==> config.mk <==
export PLATFORM = asap7
export DESIGN_NAME = ps2_key_tx
export DESIGN_NICKNAME = d
export VERILOG_FILES = /design/src/rtl/ps2_key_tx.sv
export SDC_FILE = /design/constraint.sdc
export NUM_CORES = 1
export LEC_CHECK = 0
export ABC_AREA = 1
export BUFFER_PORTS_ARGS = -buffer_cell BUFx2_ASAP7_75t_R
export CAP_MARGIN = 20
export CORE_UTILIZATION = 33
export CORNER = WC
export DETAILED_ROUTE_END_ITERATION = 12
export PLACE_DENSITY = 0.61
export SETUP_SLACK_MARGIN = 20.0
export SLEW_MARGIN = 20
export SYNTH_ARGS = -nofsm -noshare
export SYNTH_HDL_FRONTEND = slang
export SYNTH_SLANG_ARGS = --single-unit
==> constraint.sdc <==
# times in ps, capacitances in fF
create_clock -name clk -period 480 [get_ports clk]
set_clock_uncertainty 10 [all_clocks]
set_input_delay 72 -clock clk [delete_from_list [all_inputs] [get_ports clk]]
set_output_delay 72 -clock clk [all_outputs]
set_load 3 [all_outputs]
==> src/rtl/ps2_key_tx.sv <==
// ps2_key_tx: device-side PS/2 keyboard transmitter.
// Takes one decimal digit, maps it to its Set-2 make code and sends a full
// keystroke (MAKE, F0, MAKE) as 11-bit odd-parity frames on ps2_clk_o/ps2_data_o.
//
// state  | meaning
// IDLE   | waiting for a handshake, lines high, key_ready high
// BIT_HI | first half of a bit slot: data presented, clock high
// BIT_LO | second half of a bit slot: clock low, host samples on the falling edge
// GAP    | idle spacing between bytes of one keystroke, both lines high
module ps2_key_tx #(
    parameter int HALF_CYC = 2500,
    parameter int GAP_CYC  = 5000
) (
    input  logic       clk,
    input  logic       rst,
    input  logic       key_valid,
    input  logic [3:0] key_digit,
    output logic       key_ready,
    output logic       busy,
    output logic       err_invalid,
    output logic       ps2_clk_o,
    output logic       ps2_data_o
);

    localparam int PH_MAX = (HALF_CYC > GAP_CYC) ? HALF_CYC : GAP_CYC;
    localparam int PH_W   = (PH_MAX > 2) ? $clog2(PH_MAX) : 1;
    localparam logic [PH_W-1:0] HALF_LAST = PH_W'(HALF_CYC - 1);
    localparam logic [PH_W-1:0] GAP_LAST  = PH_W'(GAP_CYC - 1);

    typedef enum logic [1:0] {
        IDLE   = 2'd0,
        BIT_HI = 2'd1,
        BIT_LO = 2'd2,
        GAP    = 2'd3
    } state_t;

    state_t          state;
    logic [PH_W-1:0] phase;
    logic [3:0]      bit_idx;
    logic [1:0]      byte_idx;
    logic [7:0]      make_q;
    logic [10:0]     cur_frame;
    logic [3:0]      next_bit;

    function automatic logic [7:0] make_code(input logic [3:0] d);
        case (d)
            4'd0:    make_code = 8'h45;
            4'd1:    make_code = 8'h16;
            4'd2:    make_code = 8'h1E;
            4'd3:    make_code = 8'h26;
            4'd4:    make_code = 8'h25;
            4'd5:    make_code = 8'h2E;
            4'd6:    make_code = 8'h36;
            4'd7:    make_code = 8'h3D;
            4'd8:    make_code = 8'h3E;
            4'd9:    make_code = 8'h46;
            default: make_code = 8'h00;
        endcase
    endfunction

    // Frame slot order: start(0), data LSB first, odd parity, stop(1).
    function automatic logic [10:0] frame_of(input logic [7:0] b);
        frame_of = {1'b1, ~^b, b, 1'b0};
    endfunction

    // Frame of the byte currently being sent; the middle byte is the break prefix.
    always_comb begin
        cur_frame = frame_of((byte_idx == 2'd1) ? 8'hF0 : make_q);
        next_bit  = bit_idx + 4'd1;
    end

    // Keystroke sequencer with registered PS/2 lines and handshake outputs.
    always_ff @(posedge clk) begin
        if (rst) begin
            state       <= IDLE;
            phase       <= '0;
            bit_idx     <= '0;
            byte_idx    <= '0;
            make_q      <= '0;
            key_ready   <= 1'b1;
            busy        <= 1'b0;
            err_invalid <= 1'b0;
            ps2_clk_o   <= 1'b1;
            ps2_data_o  <= 1'b1;
        end else begin
            err_invalid <= 1'b0;
            case (state)
                IDLE: begin
                    if (key_valid) begin
                        if (key_digit > 4'd9) begin
                            err_invalid <= 1'b1;
                        end else begin
                            make_q     <= make_code(key_digit);
                            state      <= BIT_HI;
                            phase      <= '0;
                            bit_idx    <= '0;
                            byte_idx   <= '0;
                            key_ready  <= 1'b0;
                            busy       <= 1'b1;
                            ps2_clk_o  <= 1'b1;
                            ps2_data_o <= 1'b0;
                        end
                    end
                end
                BIT_HI: begin
                    if (phase == HALF_LAST) begin
                        phase     <= '0;
                        state     <= BIT_LO;
                        ps2_clk_o <= 1'b0;
                    end else begin
                        phase <= phase + 1'b1;
                    end
                end
                BIT_LO: begin
                    if (phase == HALF_LAST) begin
                        phase     <= '0;
                        ps2_clk_o <= 1'b1;
                        if (bit_idx == 4'd10) begin
                            bit_idx    <= '0;
                            ps2_data_o <= 1'b1;
                            if (byte_idx == 2'd2) begin
                                byte_idx  <= '0;
                                state     <= IDLE;
                                busy      <= 1'b0;
                                key_ready <= 1'b1;
                            end else begin
                                byte_idx <= byte_idx + 2'd1;
                                state    <= GAP;
                            end
                        end else begin
                            bit_idx    <= next_bit;
                            ps2_data_o <= cur_frame[next_bit];
                            state      <= BIT_HI;
                        end
                    end else begin
                        phase <= phase + 1'b1;
                    end
                end
                GAP: begin
                    if (phase == GAP_LAST) begin
                        phase      <= '0;
                        state      <= BIT_HI;
                        ps2_data_o <= 1'b0;
                    end else begin
                        phase <= phase + 1'b1;
                    end
                end
                default: begin
                    state <= IDLE;
                end
            endcase
        end
    end

endmodule
## After elaboration in Yosys (flattened, before gate mapping)

Memories as Yosys holds them, arrays and structs flattened. A register that Yosys moved wholly into a read port is not among the register bits.
Index checks and enable logic that the tools add are counted.

- Bitwise operators: 3
- Reduce and logical (&&, ||, !) cells: 15
- Eq/ne operators: 15
- Multiplexer cells: 47
- $add $sub $neg: 3
- Magnitude comparators: 2

Operators by type and width:

| operator | count |
|---|---|
| 13-bit 2-to-1 mux | 4 |
| 13-bit one-hot mux with 3 select lines | 1 |
| 2-bit 2-to-1 mux | 12 |
| 5-bit AND reduction | 4 |
| 1-bit 2-to-1 mux | 17 |
| 4-bit 2-to-1 mux | 4 |
| 2-bit inequality test (second input constant) | 7 |
| 13-bit by 1-bit adder with 13-bit output (second input constant) | 1 |
| 13-bit by 12-bit equality test with 1-bit output (second input constant) | 1 |
| 13-bit equality test (second input constant) | 1 |
| 8-bit 2-to-1 mux | 1 |
| 2-bit one-hot mux with 4 select lines | 1 |
| 4-bit one-hot mux with 2 select lines | 1 |
| 8-bit XNOR reduction | 1 |
| 2-bit equality test (second input constant) | 3 |
| 1-bit one-hot mux with 3 select lines | 2 |
| 6-bit AND reduction | 1 |
| 3-bit nonzero test | 2 |
| 4-bit by 5-bit < comparator with 1-bit output (second input constant) | 1 |
| 4-bit by 1-bit adder with 4-bit output (second input constant) | 1 |
| 1-bit binary-select mux with 4-bit select | 1 |
| 2-bit by 1-bit equality test with 1-bit output (second input constant) | 2 |
| 4-bit equality test (second input constant) | 1 |
| 4-bit greater-than comparator (second input constant) | 1 |
| 11 further kinds | 14 |

- Memories kept: 1
- Memory bits (read-only): 112
- Input bits: 7
- Register bits after elaboration: 34
- Word-level logic and storage cells: 96
- Output and inout bits: 5

Memory list:

| memory | depth | bits a word | rd ports | clocked after Yosys merged registers in | wr ports | RTL line | source |
|---|---|---|---|---|---|---|---|
| (name not given) | 16 | 7 | 1 | 1 | 0 | 46 | `case (d)` |

## Depth between registers and ports, before layout

Gate-level depths: netlist (run 1).

- Depth in word-level cells: 8
- Depth in mapped cells: 9
- Gate-level depth less buffers: 9

## Least setup slack after synthesis (run 1)

No wires, ideal clock.

- Path type: register to register
- Start point: register state[0]
- End point: register phase[12]
- Buffers on the path: 1
- Data arrival time: 373.0 ps
- Required time: 440.0 ps
- Cell stages (with the launch flop): 10
- Period minus slack after synthesis: 413.0 ps
- Setup time: 30.0 ps
- Path slack: 67.0 ps
- Cell sequence: DFFHQNx1 -> INVx2 -> NOR2x2 -> INVx2 -> AND2x2 -> AO21x2 -> NAND2x2 -> OAI21x1 -> BUFx6f -> AOI21x1

- Word-level cells in the longest chain between the ends: 3
- Elaborated cells between the ends (all ways): 9
- Classes of those cells: eq/ne (5); mux (1); reduce/logical (3)

RTL lines:

| item | RTL line | source |
|---|---|---|
| start: declaration | 37 | `state_t state;` |
| start signal: assignment | 75 | `state <= IDLE;` |
| start signal: assignment | 94 | `state <= BIT_HI;` |
| start signal: assignment | 108 | `state <= BIT_LO;` |
| 2-bit equality test, or another cell as far along | 87 | `case (state)` |
| 2-bit OR reduction (no line) or 2-bit inequality test (tied branches) | -- |  |
| 13-bit one-hot mux with 3 select lines or 2-bit AND reduction (tied branches) | -- |  |
| end signal: assignment | 111 | `phase <= phase + 1'b1;` |
| end signal: assignment | 136 | `phase <= phase + 1'b1;` |
| end signal: assignment | 145 | `phase <= phase + 1'b1;` |
| end: declaration | 38 | `logic [PH_W-1:0] phase;` |

Parallel ways exist; a longest one is shown, timed or not.
A chain may end at the register's enable or synchronous reset.

## Worst setup path after layout (run 1)

- Start point: register state[0]
- End point: register phase[3]

The elaborated chain is that of the path after synthesis.

==> results of run 1 <==
worst max path at each step:
stage / startpoint / slack (ps) / depth (start not counted) / to
floorplan: state[0]$_SDFFE_PP0P_ / 67 / 9 / phase[12]$_SDFFE_PP0P_
global placement: state[0]$_SDFFE_PP0P_ / 27 / 8 / phase[12]$_SDFFE_PP0P_
detailed placement: state[0]$_SDFFE_PP0P_ / 20 / 8 / phase[12]$_SDFFE_PP0P_
CTS: state[1]$_SDFFE_PP0P_ / 37 / 7 / byte_idx[1]$_SDFFE_PP0P_
global route: phase[11]$_SDFFE_PP0P_ / 23 / 8 / byte_idx[1]$_SDFFE_PP0P_
finish: state[0]$_SDFFE_PP0P_ / 45 / 9 / phase[3]$_SDFFE_PP0P_
logic make-up (layout without fill, tap and decap cells):
family	after synthesis	in the layout	synth area share [%]
and+or+nand+nor	96	96	28.5
AOI/OAI and AO/OA	75	75	26.1
buffers and inverters	51	69	8.57
DFF	33	33	30.2
xor gates and xnor gates	13	13	6.60
stage by stage:
step                cells  utilization, %  setup WS, ps
floorplan             268               -          67.0
global placement      346            36.1          26.7
detailed placement    346            36.1          19.6
CTS                   356            37.0          36.9
global route          358            37.2          23.2
finish                358            37.2          44.8
layout make-up:
type	instances	area, sq um
fillers	475	59.6
multi-input cells	184	19.5
flip-flops and latches	33	9.62
inverters	44	2.14
well taps	72	2.10
repair buffers	17	1.46
clock buffers	8	0.583
flip-flops by register name, summed over array words and instances, names as in the netlist:
register and flops:
err_invalid 1, ps2_data_o 1, bit_idx 4, byte_idx 2, busy 1, make_q 7
ps2_clk_o 1, phase 13, state 2, key_ready 1
per-layer routing:
layer  vias to the layer above  wire length [um]
M1                         896                 -
M2                        1086               245
M3                          43               236
M4                           8                18
M5                           0                12
M6                           0                 0
M7                           -                 0
timing repair:
action	CTS	global route
endpoints found under the hold margin	0	0
pin swaps	1	0
setup buffers	2	2
endpoints found under the setup margin	7	1
cloned	0	0
hold buffers	0	0
layout by cell type, fill, tap and decap left out:
master,instances
AND3x1,12
INVx3,1
INVx2,3
NAND3x1,1
AO22x1,2
BUFx2,22
DFFHQNx1,33
NAND2x2,2
OR2x2,1
AND2x2,10
OAI21x1,15
AOI21x1,21
OR3x1,6
XNOR2x2,1
AO21x1,19
XOR2x2,11
NAND2x1,32
AND4x1,4
INVx4,1
OA21x2,8
INVx8,1
INVx1,38
NOR2x2,4
NAND3x2,1
NOR2x1,23
AOI211x1,4
XOR2x1,1
OA211x2,3
AO21x2,3
BUFx6f,3
worst max-delay path: stages, from the launching register on:
cell and delay, ps:
DFFHQNx1 107, INVx2 32, NOR2x2 30, INVx2 25, AND2x2 36, AO21x2 51, NAND2x2 35, OAI21x1 28
BUFx6f 43, NOR2x1 16
power by group through the flow:
stage	sequential (mW)	combinational, mW	clock [mW]
5_1_grt	0.0942	0.133	0.0366
3_5_place_dp	0.0974	0.120	0
2_1_floorplan	0.0942	0.110	0
4_1_cts	0.0945	0.124	0.0345
6_report	0.0935	0.126	0.0336
3_3_place_gp	0.0974	0.120	0
==> impl_metrics.json, run 1 <==
{
  "avgRoutedWirePerCell_um": 1.43,
  "grt_pass1_wl_um": 876,
  "synthTopCellsByArea": "DFFHQNx1 (30%), NAND2x1 (8.8%), AOI21x1 (7.7%), NOR2x1 (6.3%), XOR2x2 (5.5%)",
  "core_area_sq_um": 95.0,
  "worstPathRequired_ps": 526,
  "fin_area_sq_um": 35.4,
  "clk_latency_ps": 76,
  "max_freq_mhz": 2300,
  "diodes": 0,
  "synth_warnings": 1,
  "hold_viol": 0,
  "routed_via_density": 5.68,
  "clkTransAtPathRegs_ps": 47,
  "io_pins": 12,
  "whs_ps": 17.3,
  "grt_use_total_pct": 4.85,
  "cp_max_fo": 5,
  "rrSetupSlack_ps": 45,
  "grt_pass1_vias": 1971,
  "initial_core_util_pct": 33.5,
  "grt_max_degree": 17,
  "syn_inst": 268,
  "criticalPathCategory": "reg -> reg",
  "rr_endpoint": "phase[3]$_SDFFE_PP0P_",
  "vias": 2033,
  "gp_congestion": 0.507,
  "overflow": 0,
  "place_hpwl_um": 409,
  "drc_errors": 0,
  "min_to": "err_invalid$_SDFF_PP0_",
  "p_leak_nw": 395,
  "drv_slew": 0,
  "power.share.combinational_pct": 49.8,
  "timing.rr.start": "state[0]$_SDFFE_PP0P_",
  "hold_path.class": "in -> reg",
  "top_usage_layer": "M2",
  "reg2regPathDepth": 9,
  "yosys-top-cells-count": "INVx1 (38), DFFHQNx1 (33), NAND2x1 (32)",
  "switching_share_pct": 40.2,
  "layout-drive-gt1-share_pct": 26.2,
  "synth_fp_nets": 275,
  "crit_path_end_kind": "flip-flop",
  "ys_async_sr_fraction_pct": 0,
  "p_sw_uw": 102,
  "use_m2_pct": 11.7,
  "ys_types": 30,
  "crit_path_start_kind": "flip-flop",
  "fin_nets": 292,
  "tightest_slew_ps": 144,
  "dieArea_sq_um": 140,
  "synth_seq_cells": 33,
  "slew_headroom_pct": 55.1,
  "fin_crit_sh_pct": 90.7,
  "period_needed_ps": 435,
  "cts_inserted_buffers": 5,
  "io_buffers": 11,
  "syn_avg_cell_area_sq_um": 0.119,
  "ant_nets": 0,
  "cts_resized": 0,
  "maxCapViolations": 0,
  "synth-main-ff-cell": "DFFHQNx1",
  "powerDensity_nw_per_um2": 7150,
  "rsz0062_at_grt": "false",
  "cp.arrival_ps": 481,
  "num_rows": 36,
  "first_pass_iters": 2,
  "synth_top_area_cell": "DFFHQNx1",
  "wl_um": 512,
  "synth.most_common_cell": "INVx1",
  "die_height_um": 11.8,
  "hp-start": "key_digit[3]",
  "cts_sinks": 33,
  "status": "finished clean",
  "synth_top_cell_area_share_pct": 30.2,
  "placed_cell_area_sq_um": 34.3,
  "netlist_area_sq_um": 31.8,
  "grtUsagem4_pct": 1.28,
  "use_m3_pct": 9.11,
  "drtIter0Drc": 15,
  "clk_path_buf_depth": 2,
  "cts_tree": "done",
  "clock_power_share_pct": 13.3,
  "cts-root-buf": "BUFx2",
  "peakVddDrop_mv": 1.51,
  "finalSetupTns_ps": 0,
  "yosysSeqAreaShare_pct": 30.2,
  "fp.dieW_um": 11.8,
  "total_power_uw": 253,
  "area_growth_pct": 11.2,
  "min_delay_path_depth": 2,
  "seqPwrFrac_pct": 37.0,
  "setup_viol": 0,
  "internal-power_uw": 151,
  "ctsHtreeMaxLevel": 2
}
Power figures use the tool's default switching activity.
==> inputs of run 2 (changes only) <==
- CELL_PAD_IN_SITES_DETAIL_PLACEMENT: default -> 1
- CELL_PAD_IN_SITES_GLOBAL_PLACEMENT: default -> 1
- PLACE_DENSITY: 0.61 -> 0.71
==> impl_metrics.json, run 2 (synthesis gave the netlist of run 1 again) <==
{
  "reg_top3": "phase (13), make_q (7), bit_idx (4)",
  "drc_errors": 0,
  "area_growth_pct": 12.5,
  "core_area_sq_um": 95.0,
  "initial_core_util_pct": 33.5,
  "p_leak_nw": 402,
  "n_fill_cell": 610,
  "max_freq_mhz": 2290,
  "clkTransAtPathRegs_ps": 51,
  "total_power_uw": 265,
  "io_buffers": 11,
  "cts_tree": "done",
  "die_height_um": 11.8,
  "fin_area_sq_um": 35.8,
  "num_rows": 36,
  "min_to": "err_invalid$_SDFF_PP0_",
  "period_needed_ps": 436,
  "avgRoutedWirePerCell_um": 1.51,
  "cts_inserted_buffers": 5,
  "grt_pass1_vias": 2076,
  "hold_viol": 0,
  "dieArea_sq_um": 140,
  "finalSetupTns_ps": 0,
  "grt_pass1_wl_um": 948,
  "peakVddDrop_mv": 1.70,
  "diodes": 0,
  "cp_max_fo": 10,
  "cts-root-buf": "BUFx2",
  "rsz0062_at_grt": "false",
  "gp_congestion": 0.511,
  "layout-drive-gt1-share_pct": 27.6,
  "crit_path_start_kind": "flip-flop",
  "criticalPathCategory": "reg -> reg",
  "reg2regPathDepth": 9,
  "largest_reg_flops": 13,
  "min_delay_path_depth": 2,
  "hp-start": "key_digit[3]",
  "setup_viol": 0,
  "wl_um": 546,
  "rrSetupSlack_ps": 44,
  "worstPathRequired_ps": 525,
  "tightest_slew_ps": 142,
  "fin_nets": 296,
  "powerDensity_nw_per_um2": 7410,
  "grt_use_total_pct": 5.22,
  "final_cell_mix": "INVx1 (38), DFFHQNx1 (33), NAND2x1 (31), BUFx2 (25), NOR2x1 (23)",
  "rr_endpoint": "phase[12]$_SDFFE_PP0P_",
  "fin_crit_sh_pct": 90.8,
  "timing.rr.start": "phase[0]$_SDFFE_PP0P_",
  "overflow": 0,
  "ctsHtreeMaxLevel": 2,
  "status": "finished clean",
  "dp_slack_ps": 37.2,
  "grt_max_degree": 17,
  "crit_path_end_kind": "flip-flop",
  "clk_path_buf_depth": 2,
  "final.setup.worst_slack_ps": 43.9,
  "first_pass_iters": 3,
  "slew_headroom_pct": 55.6,
  "place_hpwl_um": 442,
  "cts_sinks": 33,
  "layout_commonest_cell": "INVx1",
  "fp.dieW_um": 11.8,
  "drv_slew": 0,
  "vias": 2094,
  "hold_path.class": "in -> reg",
  "ant_nets": 0,
  "regMostFlops": "phase",
  "clk_latency_ps": 77,
  "io_pins": 12,
  "routed_via_density": 5.78,
  "cp.arrival_ps": 481,
  "placed_cell_area_sq_um": 34.7,
  "whs_ps": 12.6,
  "drtIter0Drc": 48,
  "maxCapViolations": 0
}
[run 2: changes by cell type in the layout (fill, tap and decap cells not counted)]
cell | before | now
BUFx10 | 0 | 2
BUFx2 | 22 | 25
BUFx3 | 0 | 2
BUFx6f | 3 | 0
NAND2x1 | 32 | 31
NAND2x2 | 2 | 3
[run 2: layout make-up]
class                           count  area (sq um)  share of cell area, %
Inverter                           44          2.14                   5.99
Sequential cell                    33          9.62                   26.9
Tap cell                           72          2.10                   5.86
Clock buffer                        8         0.846                   2.36
Multi-Input combinational cell    184          19.5                   54.6
Timing Repair Buffer               21          1.56                   4.36
[run 2: what timing repair did]
| action | 4_1_cts | 5_1_grt |
|---|---|---|
| gates resized for setup | 0 | 1 |
| setup buffers | 0 | 3 |
| setup endpoints to repair | 0 | 8 |
| hold buffers | 0 | 0 |
[run 2: critical path, stage by stage, from the launching register on]
cell and delay, ps:
DFFHQNx1 92, NOR2x1 37, NAND2x1 31, INVx1 26, AND2x2 36, AO21x2 47
NAND2x2 32, OAI21x1 19, BUFx3 56, AOI21x1 26
[run 2: per-stage QoR]
stage / util [%] / cells
after floorplan: - / 268
after global placement: 36.5 / 351
after detailed placement: 36.5 / 351
after CTS: 37.4 / 359
after global routing: 37.7 / 362
final: 37.7 / 362
[run 2: metal layers]
layer  wire, um  track usage [%]  share of wire, %  vias to the layer above
M1            -                -                 -                      903
M2          261             13.1                48                     1144
M3          251             9.91                46                       40
M4           24             1.13               4.4                        7
M5            9             1.36               1.6                        0
M6            0                0                 0                        0
M7            0                0                 0                        -
[run 2: how the worst max path moves through the flow]
stage	cells after the start	slack, ps	from	endpoint
final	9	44	phase[0]$_SDFFE_PP0P_	phase[12]$_SDFFE_PP0P_
after global routing	8	25	phase[11]$_SDFFE_PP0P_	phase[3]$_SDFFE_PP0P_
after CTS	8	29	state[1]$_SDFFE_PP0P_	phase[1]$_SDFFE_PP0P_
after detailed placement	8	37	state[1]$_SDFFE_PP0P_	phase[12]$_SDFFE_PP0P_
after global placement	10	43	key_digit[1]	phase[4]$_SDFFE_PP0P_
after floorplan	9	67	state[0]$_SDFFE_PP0P_	phase[12]$_SDFFE_PP0P_
[run 2: power by group]
| part | switching [mW] | internal (mW) | total (mW) |
|---|---|---|---|
| Combinational | 0.0722 | 0.0545 | 0.127 |
| Clock | 0.0220 | 0.0235 | 0.0455 |
| Sequential | 0.00992 | 0.0829 | 0.0929 |
==> inputs of run 3 (changes only) <==
- CELL_PAD_IN_SITES_DETAIL_PLACEMENT: 1 -> 0
==> impl_metrics.json, run 3 (synthesis gave the netlist of run 1 again) <==
{
  "status": "finished clean",
  "io_buffers": 11,
  "num_rows": 36,
  "initial_core_util_pct": 33.5,
  "ff_latch_area_sq_um": 9.62,
  "overflow": 0,
  "fp.dieW_um": 11.8,
  "layout-drive-gt1-share_pct": 26.5,
  "cts-root-buf": "BUFx2",
  "layout_commonest_cell": "INVx1",
  "grt_max_degree": 17,
  "dieArea_sq_um": 140,
  "maxCapViolations": 0,
  "first_pass_iters": 3,
  "vias": 2048,
  "finalSetupTns_ps": 0,
  "n_fill_cell": 484,
  "io_pins": 12,
  "tightest_slew_ps": 146,
  "postCtsSetupRepairBufs": 0,
  "drv_slew": 0,
  "grt_pass1_vias": 1970,
  "drtIter0Drc": 18,
  "crit_path_start_kind": "flip-flop",
  "clk_latency_ps": 79,
  "grt_pass1_wl_um": 882,
  "max_stage_delay_ps": 124,
  "place_hpwl_um": 415,
  "ctsHtreeMaxLevel": 2,
  "cp_top_family": "simple AND/OR/NAND/NOR gates",
  "fin_util_pct": 37.8,
  "avgRoutedWirePerCell_um": 1.45,
  "die_height_um": 11.8,
  "hold_path.class": "in -> reg",
  "multi_input_area_sq_um": 19.5,
  "cp_cell_sequence": "NOR2x2, INVx2, AND2x2, AO21x2, NAND2x2, OAI21x1, BUFx3, NOR2x1",
  "area_growth_pct": 12.7,
  "regMostFlops": "phase",
  "cp.arrival_ps": 489,
  "fin_crit_sh_pct": 92.1,
  "ant_nets": 0,
  "drc_errors": 0,
  "cts_resized": 0,
  "min_delay_path_depth": 2,
  "worstPathRequired_ps": 527,
  "hold_viol": 0,
  "slowest_stage": "DFFHQNx1",
  "period_needed_ps": 442,
  "largest_reg_flops": 13,
  "crit_path_end_kind": "flip-flop",
  "cts_sinks": 33,
  "max_freq_mhz": 2260,
  "wl_um": 520,
  "ctsHoldBuffers": 0,
  "powerDensity_nw_per_um2": 7750,
  "peakVddDrop_mv": 1.81,
  "p_leak_nw": 406,
  "gp_congestion": 0.511,
  "core_area_sq_um": 95.0,
  "criticalPathCategory": "reg -> reg",
  "cts_tree": "done",
  "cts_inserted_buffers": 5,
  "fin_nets": 293,
  "final_cell_mix": "INVx1 (38), DFFHQNx1 (33), NAND2x1 (32), NOR2x1 (23), BUFx2 (22)",
  "diodes": 0,
  "cp.depth": 8,
  "total_power_uw": 278,
  "cp_max_fo": 10,
  "path_buf_inv": 2,
  "reg_top3": "phase (13), make_q (7), bit_idx (4)",
  "clk_path_buf_depth": 2,
  "clkTransAtPathRegs_ps": 53,
  "routed_via_density": 5.70,
  "rsz0062_at_grt": "false",
  "slew_headroom_pct": 54.5,
  "setup_viol": 0,
  "reg2regPathDepth": 8,
  "grt_use_total_pct": 4.85
}
run 3: worst reg2reg max path, stage by stage, from the launching register on:
cell      delay (ps)
DFFHQNx1         124
NOR2x2            39
INVx2             27
AND2x2            37
AO21x2            52
NAND2x2           36
OAI21x1           19
BUFx3             55
NOR2x1            24
run 3: layout make-up:
class | count | share of cell area (%)
timing repair buffer | 18 | 3.70
clock buffer | 8 | 3.37
inverter | 44 | 5.97
multi-input combinational | 184 | 54.3
sequential | 33 | 26.8
tap | 72 | 5.85
run 3: per-stage QoR:
stage | instance area, sq um | hold WS, ps | cells | setup slack, ps
after detailed placement | 34.7 | 68.0 | 351 | 39.9
after floorplan | 31.8 | 64.3 | 268 | 67.0
after CTS | 35.9 | 7.68 | 359 | 36.8
after global placement | 34.7 | 67.1 | 351 | 43.0
after global routing | 35.9 | 3.28 | 359 | 23.6
final | 35.9 | 10.8 | 359 | 37.9
run 3: worst paths after layout:
check,to,start,slack [ps]
worst min register to register,ps2_clk_o$_SDFFE_PP1P_,ps2_clk_o$_SDFFE_PP1P_,67
worst max register to register,phase[3]$_SDFFE_PP0P_,state[1]$_SDFFE_PP0P_,38
worst min-delay path,err_invalid$_SDFF_PP0_,key_digit[3],11
worst max-delay path,phase[3]$_SDFFE_PP0P_,state[1]$_SDFFE_PP0P_,38
run 3: per-layer routing:
metal  vias to the layer above  routed length, um  global-route usage [%]
M6                           0                  0                       0
M4                           8                 20                    1.13
M1                         897                  -                       -
M3                          53                232                    9.06
M7                           -                  0                       0
M2                        1090                258                    12.1
M5                           0                 10                    1.45
run 3: power breakdown:
part	switching [mW]	total (mW)	internal, mW
clock	0.0228	0.0611	0.0383
sequential	0.0102	0.0933	0.0829
combinational	0.0707	0.124	0.0528
total	0.104	0.278	0.174
